[src/rtl/crc_pkg.sv]
// Shared CRC-16-CCITT definitions used by both the serial generator and checker:
// polynomial, preset, checker state encoding and the single-bit LFSR step.
package crc_pkg;

    localparam logic [15:0] CRC16_POLY = 16'h1021;
    localparam logic [15:0] CRC16_INIT = 16'hFFFF;
    localparam int          FCS_BITS   = 16;

    localparam logic [1:0] ST_IDLE = 2'd0;
    localparam logic [1:0] ST_DATA = 2'd1;
    localparam logic [1:0] ST_FCS  = 2'd2;
    localparam logic [1:0] ST_DONE = 2'd3;

    typedef enum logic [1:0] {
        S_IDLE = ST_IDLE,
        S_DATA = ST_DATA,
        S_FCS  = ST_FCS,
        S_DONE = ST_DONE
    } chk_state_e;

    // MSB-first serial step: shift left and fold in the polynomial when the feedback bit is set
    function automatic logic [15:0] crc16_step(input logic [15:0] r, input logic d);
        logic fb_s;
        fb_s = r[15] ^ d;
        return {r[14:0], 1'b0} ^ (fb_s ? CRC16_POLY : 16'h0000);
    endfunction

endpackage

[src/rtl/crc16_lfsr.sv]
// Serial CRC-16-CCITT LFSR: preset on i_load, one MSB-first step per enabled bit.
module crc16_lfsr
    import crc_pkg::*;
#(
    parameter logic [15:0] INIT = CRC16_INIT
) (
    input  logic        i_clock,
    input  logic        i_nreset,
    input  logic        i_load,
    input  logic        i_en,
    input  logic        i_data,
    output logic [15:0] o_r
);

    // LFSR register; load takes priority over stepping
    always_ff @(posedge i_clock or negedge i_nreset) begin
        if (!i_nreset) begin
            o_r <= INIT;
        end else if (i_load) begin
            o_r <= INIT;
        end else if (i_en) begin
            o_r <= crc16_step(o_r, i_data);
        end else begin
            o_r <= o_r;
        end
    end

endmodule

[config.mk]
export PLATFORM = ihp-sg13g2
export DESIGN_NAME = crc16_lfsr
export DESIGN_NICKNAME = d
export VERILOG_FILES = /design/src/rtl/crc_pkg.sv /design/src/rtl/crc16_lfsr.sv
export SDC_FILE = /design/constraint.sdc
export NUM_CORES = 1
export LEC_CHECK = 0
export ABC_AREA = 0
export BUFFER_PORTS_ARGS = -buffer_cell sg13g2_buf_2
export CAP_MARGIN = 20
export CORE_AREA = 22 22 85 88
export DETAILED_ROUTE_END_ITERATION = 16
export DIE_AREA = 0 0 107 110
export PLACE_DENSITY = 0.55
export SYNTH_ARGS = -nofsm -noshare
export SYNTH_HDL_FRONTEND = slang
export SYNTH_SLANG_ARGS = --single-unit
export TNS_END_PERCENT = 30
[constraint.sdc]
create_clock -name i_clock -period 0.8 [get_ports i_clock]
set_input_delay 0.12 -clock i_clock [delete_from_list [all_inputs] [get_ports i_clock]]
set_output_delay 0.12 -clock i_clock [all_outputs]
set_load 0.02 [all_outputs]
==> impl_metrics.py, run 1 <==
metrics = {
    "outcome": {
        "status": "finished clean",
    },
    "floorplan": {
        "core-area_mm2": 0.004041,
        "die_h_um": 110,
        "die_area_mm2": 0.01177,
        "dieWidth_um": 107,
        "initial_utilization_pct": 33.32,
        "rows": 17,
        "taps": 0,
        "io-pin-count": 21,
    },
    "clocking": {
        "cts.sinks": 16,
        "cts_setup_buffers": 0,
        "cts_buffers": 5,
        "worst_skew_pair.late_latency_ps": 190,
        "cts_tree": "done",
        "ctsResizeCount": 0,
        "root_buffer": "buf_2",
        "cts_buffer_depth": 2,
        "cts.clk_slew.worst_paths_ps": 50,
        "htree_levels": 2,
        "postCtsHoldBufs": 0,
    },
    "route": {
        "routed_via_density": 5.035,
        "ant_nets": 0,
        "drc_errors": 0,
        "metal3_wirelength_mm": 1.121,
        "wl_mm": 2.433,
        "vias": 574,
        "routedWlPerCell_um": 21.34,
        "metal4_wirelength_um": 0,
        "drtIter0Drc": 25,
        "first_pass_iters": 3,
        "wirelength_metal2_mm": 1.311,
    },
    "layout": {
        "area_delta_synth_final_pct": 19.00,
        "drive_gt1_share_pct": 24.56,
        "multi_input_area_um2": 437.3,
        "regMostFlops": "o_r",
        "seq_area_um2": 783.8,
        "largest_reg_flops": 16,
        "n_antenna_cell": 0,
        "fill_cells": 272,
        "nNetsFinal": 121,
        "reg_top3": "o_r (16)",
    },
    "power_and_ir_drop": {
        "comb_power_share_pct": 6.8,
        "power.density_mw_per_mm2": 940.6,
        "leakagePower_nw": 153.9,
        "max-vdd-ir-drop_mv": 6.535,
        "seqPwrFrac_pct": 73.6,
        "pwr-share-clk_pct": 19.6,
        "p_sw_w": 0.0002387,
        "p_int_w": 0.001268,
        "finalPower_w": 0.001507,
        "p_sw_share_pct": 15.84,
    },
    "place": {
        "port-buffer-count": 20,
        "globalplace.congestion": 0.4715,
        "dp_hpwl_mm": 1.897,
    },
    "sta": {
        "fmax_ghz": 1.390,
        "drv_fanout": 0,
        "setup_tns_ps": 0,
        "worstMarginPinSlew_ps": 175.9,
        "fin_crit_sh_pct": 89.90,
        "slew_headroom_pct": 92.98,
        "clock-skew-final_ps": 4.753,
        "rsz0062_at_grt": "no",
        "whs_ps": 93.28,
        "setup_viol": 0,
        "hold_viol": 0,
        "fin_crit_ps": 719.2,
        "slew_viol_final": 0,
    },
    "critical_path": {
        "required_ps": 870,
        "cp_max_fo": 3,
        "cp.arrival_ps": 790,
        "endpoint_kind": "flop",
        "crit_type": "flop to flop",
        "crit_path_start_kind": "flop",
    },
    "global_route": {
        "grt_max_degree": 9,
        "grt-ovfl-total": 0,
        "track_usage_pct": 3.235,
        "grt_pass1_wl_mm": 3.823,
        "antenna_found_initial": 0,
        "grt_pass1_vias": 632,
    },
    "yosys": {
        "yosysSeqAreaShare_pct": 58.22,
        "synth_fp_nets": 90,
        "synth.distinct_cells": 11,
        "ys_seq_elements": 16,
        "syn_avg_cell_area_um2": 15.84,
        "ys_warn_count": 1,
        "syn_area_mm2": 0.001346,
        "syn_inst": 85,
    },
    "hold_path": {
        "worstHoldPathType": "primary input to flop",
    },
    "job": {
        "cap_viol_max_count": 0,
    },
}
[kinds of logic after synthesis]
kind of cell           share of synthesized area (%)
AND/OR/NAND/NOR                                16.31
buffers and inverters                          9.299
AO/OA/AOI/OAI                                  11.46
multiplexers                                   1.482
flip-flops                                     58.22
XOR/XNOR                                       3.235
[path summary, 6_finish.rpt]
kind / startpoint / endpoint / slack, ps / cells after the start
min in group asynchronous: i_nreset / o_r[2] / 170 / 1
worst min register to register: o_r[0] / o_r[1] / 310 / 2
worst max-delay path: o_r[15] / o_r[12] / 80 / 3
worst min-delay path: i_load / o_r[2] / 90 / 2
worst max register to register: o_r[15] / o_r[12] / 80 / 3
max in group asynchronous: i_nreset / o_r[7] / 430 / 2
[stage by stage]
stage / instances / utilization (%) / setup slack (ps) / cell area [um2]
floorplan: 85 / - / 170.4 / 1346
global placement: 109 / 38.53 / 117.5 / 1557
detailed placement: 109 / 38.53 / 76.38 / 1557
CTS: 114 / 39.65 / 69.31 / 1602
global route: 114 / 39.65 / 24.60 / 1602
finish: 114 / 39.65 / 80.81 / 1602
[metal layers]
layer	share of wire [%]	global-route usage, %	up-vias
Metal4	0	0	0
Metal1	-	-	329
Metal5	0	0	-
Metal2	54	7.884	245
Metal3	46	5.318	0
[layout by cell type, fill, tap and decap left out, drive strengths merged]
cell,synthesis,layout
dfrbpq,16,16
nand2b,13,13
nor2,1,1
xnor2,3,3
mux2,1,1
o21ai,2,2
a21oi,15,15
inv,17,17
buf,4,33
nand2,13,13
[layout make-up]
type | count | share of cell area, %
flip-flops and latches | 16 | 48.92
multi-input cells | 48 | 27.29
repair buffers | 28 | 15.18
inverters | 17 | 5.776
clock buffers | 5 | 2.831
[synthesized netlist by cell type, drive strengths merged]
master,number,area (um2)
o21ai,2,18.14
a21oi,15,136.1
dfrbpq,16,783.8
nand2,13,94.35
inv,17,92.53
xnor2,3,43.55
nand2b,13,117.9
mux2,1,19.96
nor2,1,7.258
buf,4,32.66
[critical path, cell delays in order, from the launching register on]
cell and delay, ps:
dfrbpq_1 220, xnor2_1 180, xnor2_1 130, a21oi_1 70
[power by group through the flow]
| stage | logic, W | clock network (W) | registers [W] |
|---|---|---|---|
| 2_1_floorplan | 0.0000585 | 0 | 0.00112 |
| 3_3_place_gp | 0.000105 | 0 | 0.00112 |
| 3_5_place_dp | 0.000106 | 0 | 0.00112 |
| 4_1_cts | 0.000107 | 0.000309 | 0.00111 |
| 5_1_grt | 0.000114 | 0.000339 | 0.00111 |
| 6_report | 0.000103 | 0.000296 | 0.00111 |
(Power assumes the default switching activity.)
==> run 2: changes to the inputs <==
CELL_PAD_IN_SITES_DETAIL_PLACEMENT = 1   (was unset)
CELL_PAD_IN_SITES_GLOBAL_PLACEMENT = 1   (was unset)
PLACE_DENSITY = 0.69   (was 0.55)
==> impl_metrics.py, run 2 (synthesis gave the netlist of run 1 again) <==
metrics = {
    "global_route": {
        "antenna_found_initial": 0,
        "grt_pass1_vias": 641,
        "track_usage_pct": 3.325,
        "grt_use_metal4_pct": 0,
        "grt-busiest-layer": "Metal2",
        "grt-ovfl-total": 0,
        "grt_use_metal2_pct": 7.761,
        "grt_max_degree": 9,
        "use_metal3_pct": 5.732,
        "grt_pass1_wl_mm": 4.068,
    },
    "floorplan": {
        "rows": 17,
        "io-pin-count": 21,
        "dieWidth_um": 107,
        "die_h_um": 110,
        "core-area_mm2": 0.004041,
        "die_area_mm2": 0.01177,
        "taps": 0,
        "initial_utilization_pct": 33.32,
    },
    "sta": {
        "rsz0062_at_grt": "no",
        "clock-skew-final_ps": 9.429,
        "setup_tns_ps": 0,
        "slew_headroom_pct": 92.80,
        "worstMarginPinSlew_ps": 180.6,
        "hold_viol": 0,
        "fmax_ghz": 1.401,
        "fin_crit_ps": 713.9,
        "setup_viol": 0,
        "fin_crit_sh_pct": 89.24,
        "slew_viol_final": 0,
        "drv_fanout": 0,
    },
    "route": {
        "routedWlPerCell_um": 22.67,
        "vias": 593,
        "ant_nets": 0,
        "drtIter0Drc": 22,
        "wirelength_metal2_mm": 1.393,
        "first_pass_iters": 2,
        "metal3_wirelength_mm": 1.159,
        "metal4_wirelength_um": 8,
        "drc_errors": 0,
        "wl_mm": 2.562,
        "routed_via_density": 5.248,
    },
    "critical_path": {
        "cp.arrival_ps": 780,
        "crit_type": "flop to flop",
        "endpoint_kind": "flop",
        "required_ps": 860,
        "crit_path_start_kind": "flop",
        "cp_max_fo": 3,
    },
    "power_and_ir_drop": {
        "pwr-share-clk_pct": 19.9,
        "p_int_w": 0.001275,
        "leakagePower_nw": 145.1,
        "p_sw_w": 0.0002469,
        "comb_power_share_pct": 7.3,
        "p_sw_share_pct": 16.22,
        "power.density_mw_per_mm2": 934.1,
        "max-vdd-ir-drop_mv": 4.552,
        "seqPwrFrac_pct": 72.8,
    },
    "place": {
        "globalplace.congestion": 0.4837,
        "placed_cells": 108,
        "dp_hpwl_mm": 2.033,
        "port-buffer-count": 20,
    },
    "layout": {
        "final_common_cell": "buf_2",
        "multi_input_area_um2": 437.3,
        "area_delta_synth_final_pct": 21.02,
        "regMostFlops": "o_r",
        "final_cell_mix": "buf_2, inv_1, a21oi_1, dfrbpq_1",
        "seq_area_um2": 785.6,
        "n_antenna_cell": 0,
        "nNetsFinal": 120,
        "largest_reg_flops": 16,
        "fill_cells": 302,
        "fin_cells": 113,
        "drive_gt1_share_pct": 27.43,
        "reg_top3": "o_r (16)",
    },
    "clocking": {
        "root_buffer": "buf_2",
        "cts_tree": "done",
        "cts_buffer_depth": 2,
        "cts_buffers": 5,
        "worst_skew_pair.late_latency_ps": 190,
        "cts.sinks": 16,
        "cts.clk_slew.worst_paths_ps": 60,
        "htree_levels": 2,
    },
    "job": {
        "cap_viol_max_count": 0,
    },
    "hold_path": {
        "worstHoldPathType": "primary input to flop",
    },
    "outcome": {
        "status": "finished clean",
    },
}
## run 2: cell count changes in the layout (fill, tap and decap cells not counted), sizes merged
| cell | change |
|---|---|
| buf | -1 |
## run 2: layout make-up
cell class                 count  share of cell area, %
multi-input combinational     48                  26.84
clock buffer                   5                  2.784
inverter                      17                  5.679
timing repair buffer          27                  16.48
sequential                    16                  48.22
## run 2: through the flow
stage	setup WS (ps)	power, W	utilization, %	cell area, um2	hold WS, ps
2_1_floorplan	170.4	0.001180	-	1346	172.7
3_3_place_gp	63.99	0.001236	39.16	1582	292.3
3_5_place_dp	52.10	0.001238	39.16	1582	286.4
4_1_cts	39.99	0.001537	40.28	1628	103.0
5_1_grt	17.38	0.001572	40.32	1629	106.5
6_report	86.11	0.001522	40.32	1629	105.1
## run 2: power by group through the flow
stage                     registers, W  clock network (W)  logic [W]
after floorplan                0.00112                  0  0.0000585
after global placement         0.00112                  0   0.000112
after detailed placement       0.00112                  0   0.000114
after CTS                      0.00111           0.000316   0.000114
after global routing           0.00111           0.000342   0.000122
final                          0.00111           0.000303   0.000111
## run 2: routing by layer
layer   vias up  part of all wire (%)
Metal1      326                     -
Metal2      265                    54
Metal3        2                    45
Metal4        0                  0.31
Metal5        -                     0
## run 2: final timing paths
kind / to / depth (start not counted) / slack, ps / start
setup / recovery: o_r[5] / 3 / 90 / o_r[15]
hold / removal: o_r[13] / 2 / 110 / i_load
setup reg to reg: o_r[5] / 3 / 90 / o_r[15]
hold reg to reg: o_r[13] / 2 / 300 / o_r[12]
max in group asynchronous: o_r[9] / 2 / 410 / i_nreset
min in group asynchronous: o_r[15] / 1 / 180 / i_nreset
## run 2: worst max-delay path: stages (launching register included)
cell and delay, ps:
dfrbpq_2 210, xnor2_1 160, xnor2_1 140, a21oi_1 80
## run 2: what timing repair did
item | CTS | global route
endpoints found under the setup margin | 0 | 1
setup buffers | 0 | 0
gates resized for setup | 0 | 1
hold buffers | 0 | 0
==> run 3: changes to the inputs <==
CELL_PAD_IN_SITES_DETAIL_PLACEMENT = 0   (was 1)
CORE_AREA = unset   (was 22 22 85 88)
CORE_MARGIN = 22   (was unset)
CORE_UTILIZATION = 30   (was unset)
DIE_AREA = unset   (was 0 0 107 110)
PLACE_DENSITY = 0.61   (was 0.69)
==> impl_metrics.py, run 3 (synthesis gave the netlist of run 1 again) <==
metrics = {
    "floorplan": {
        "taps": 0,
        "initial_utilization_pct": 31.40,
        "die_area_mm2": 0.01232,
        "dieWidth_um": 111.0,
        "io-pin-count": 21,
        "core-area_mm2": 0.004287,
        "die_h_um": 111.0,
        "rows": 17,
    },
    "sta": {
        "drv_fanout": 0,
        "rsz0062_at_grt": "no",
        "timing.final.ws_setup_ps": 91.41,
        "fin_crit_ps": 708.6,
        "clock-skew-final_ps": 4.080,
        "worstMarginPinSlew_ps": 171.8,
        "slew_viol_final": 0,
        "fmax_ghz": 1.411,
        "slew_headroom_pct": 93.15,
        "setup_tns_ps": 0,
        "setup_viol": 0,
        "hold_viol": 0,
        "fin_crit_sh_pct": 88.57,
    },
    "global_route": {
        "grt-ovfl-total": 0,
        "track_usage_pct": 2.961,
        "antenna_found_initial": 0,
        "grt_pass1_vias": 650,
        "grt_pass1_wl_mm": 3.787,
        "grt_max_degree": 9,
    },
    "power_and_ir_drop": {
        "power.density_mw_per_mm2": 947.6,
        "pwr-share-clk_pct": 20.0,
        "seqPwrFrac_pct": 73.3,
        "comb_power_share_pct": 6.8,
        "finalPower_w": 0.001511,
        "p_int_w": 0.001267,
        "max-vdd-ir-drop_mv": 5.409,
        "p_sw_w": 0.0002443,
        "leakagePower_nw": 169.6,
        "p_sw_share_pct": 16.16,
    },
    "clocking": {
        "htree_levels": 2,
        "cts.clk_slew.worst_paths_ps": 50,
        "cts_tree": "done",
        "root_buffer": "buf_2",
        "cts_setup_buffers": 0,
        "cts_buffers": 5,
        "ctsResizeCount": 0,
        "cts.sinks": 16,
        "postCtsHoldBufs": 0,
        "worst_skew_pair.late_latency_ps": 180,
        "cts_buffer_depth": 2,
    },
    "critical_path": {
        "cp.depth": 3,
        "slowest_stage": "dfrbpq_1",
        "crit_path_cell_trace": "xnor2_1 > xnor2_1 > a21oi_1",
        "crit_path_start_kind": "flop",
        "path_delay_family": "XOR/XNOR gates",
        "reg2regPathDepth": 3,
        "endpoint_kind": "flop",
        "cp_max_fo": 3,
        "slowest_delay_ps": 210,
        "cp.arrival_ps": 770,
        "crit_top_cell": "xnor2_1",
        "cp_num_buf_inv": 0,
        "required_ps": 870,
        "crit_type": "flop to flop",
    },
    "layout": {
        "largest_reg_flops": 16,
        "seq_area_um2": 783.8,
        "nNetsFinal": 120,
        "multi_input_area_um2": 437.3,
        "fill_cells": 296,
        "area_delta_synth_final_pct": 18.46,
        "final_util_pct": 37.20,
        "drive_gt1_share_pct": 24.78,
        "final_cell_mix": "buf_2, inv_1, dfrbpq_1",
        "final_area_mm2": 0.001595,
        "reg_top3": "o_r (16)",
        "n_antenna_cell": 0,
        "final_common_cell": "buf_2",
        "regMostFlops": "o_r",
    },
    "hold_path": {
        "worstHoldPathType": "primary input to flop",
        "hold_depth": 2,
    },
    "job": {
        "cap_viol_max_count": 0,
    },
    "route": {
        "wl_mm": 2.435,
        "routedWlPerCell_um": 21.55,
        "ant_nets": 0,
        "first_pass_iters": 3,
        "drtIter0Drc": 19,
        "vias": 595,
        "routed_via_density": 5.265,
        "drc_errors": 0,
    },
    "place": {
        "dp_hpwl_mm": 1.881,
        "port-buffer-count": 20,
        "placed_cell_area_mm2": 0.001550,
        "place_ws_ps": 95.20,
        "globalplace.congestion": 0.5095,
    },
    "outcome": {
        "status": "finished clean",
    },
}
[run 3: cell count changes in the layout (fill, tap and decap cells not counted)]
| cell | before | now |
|---|---|---|
| dfrbpq_2 | 1 | 0 |
| dfrbpq_1 | 15 | 16 |
| buf_1 | 3 | 5 |
| buf_8 | 2 | 0 |
[run 3: path summary, 6_finish.rpt]
check                      startpoint       to  slack (ps)
setup reg to reg              o_r[15]  o_r[12]          90
hold / removal                 i_load   o_r[6]         110
hold reg to reg                o_r[0]   o_r[1]         310
min in group asynchronous    i_nreset   o_r[1]         160
setup / recovery              o_r[15]  o_r[12]          90
max in group asynchronous    i_nreset  o_r[10]         430
[run 3: routing by layer]
metal   share of wire (%)  wire [um]  up-vias  GRT usage [%]
Metal5                  0          0        -              0
Metal4                  0          0        0              0
Metal3                 51       1254        0          5.559
Metal2                 48       1180      268          6.334
Metal1                  -          -      327              -
[run 3: layout make-up]
cell class              count  share of cell area [%]
flip-flops and latches     16                   49.15
multi-input cells          48                   27.42
repair buffers             27                   14.79
inverters                  17                   5.802
clock buffers               5                   2.844
[run 3: metrics by stage]
step / instances / hold WS [ps]
after floorplan: 85 / 172.7
after global placement: 108 / 292.2
after detailed placement: 108 / 283.1
after CTS: 113 / 108.5
after global routing: 113 / 101.6
final: 113 / 112.0
[run 3: power groups by stage]
stage,clock network [W],logic [W],registers [W]
finish,0.000302,0.000102,0.00111
global route,0.000344,0.000113,0.00111
CTS,0.000313,0.000105,0.00111
detailed placement,0,0.000105,0.00112
global placement,0,0.000104,0.00112
floorplan,0,0.0000585,0.00112
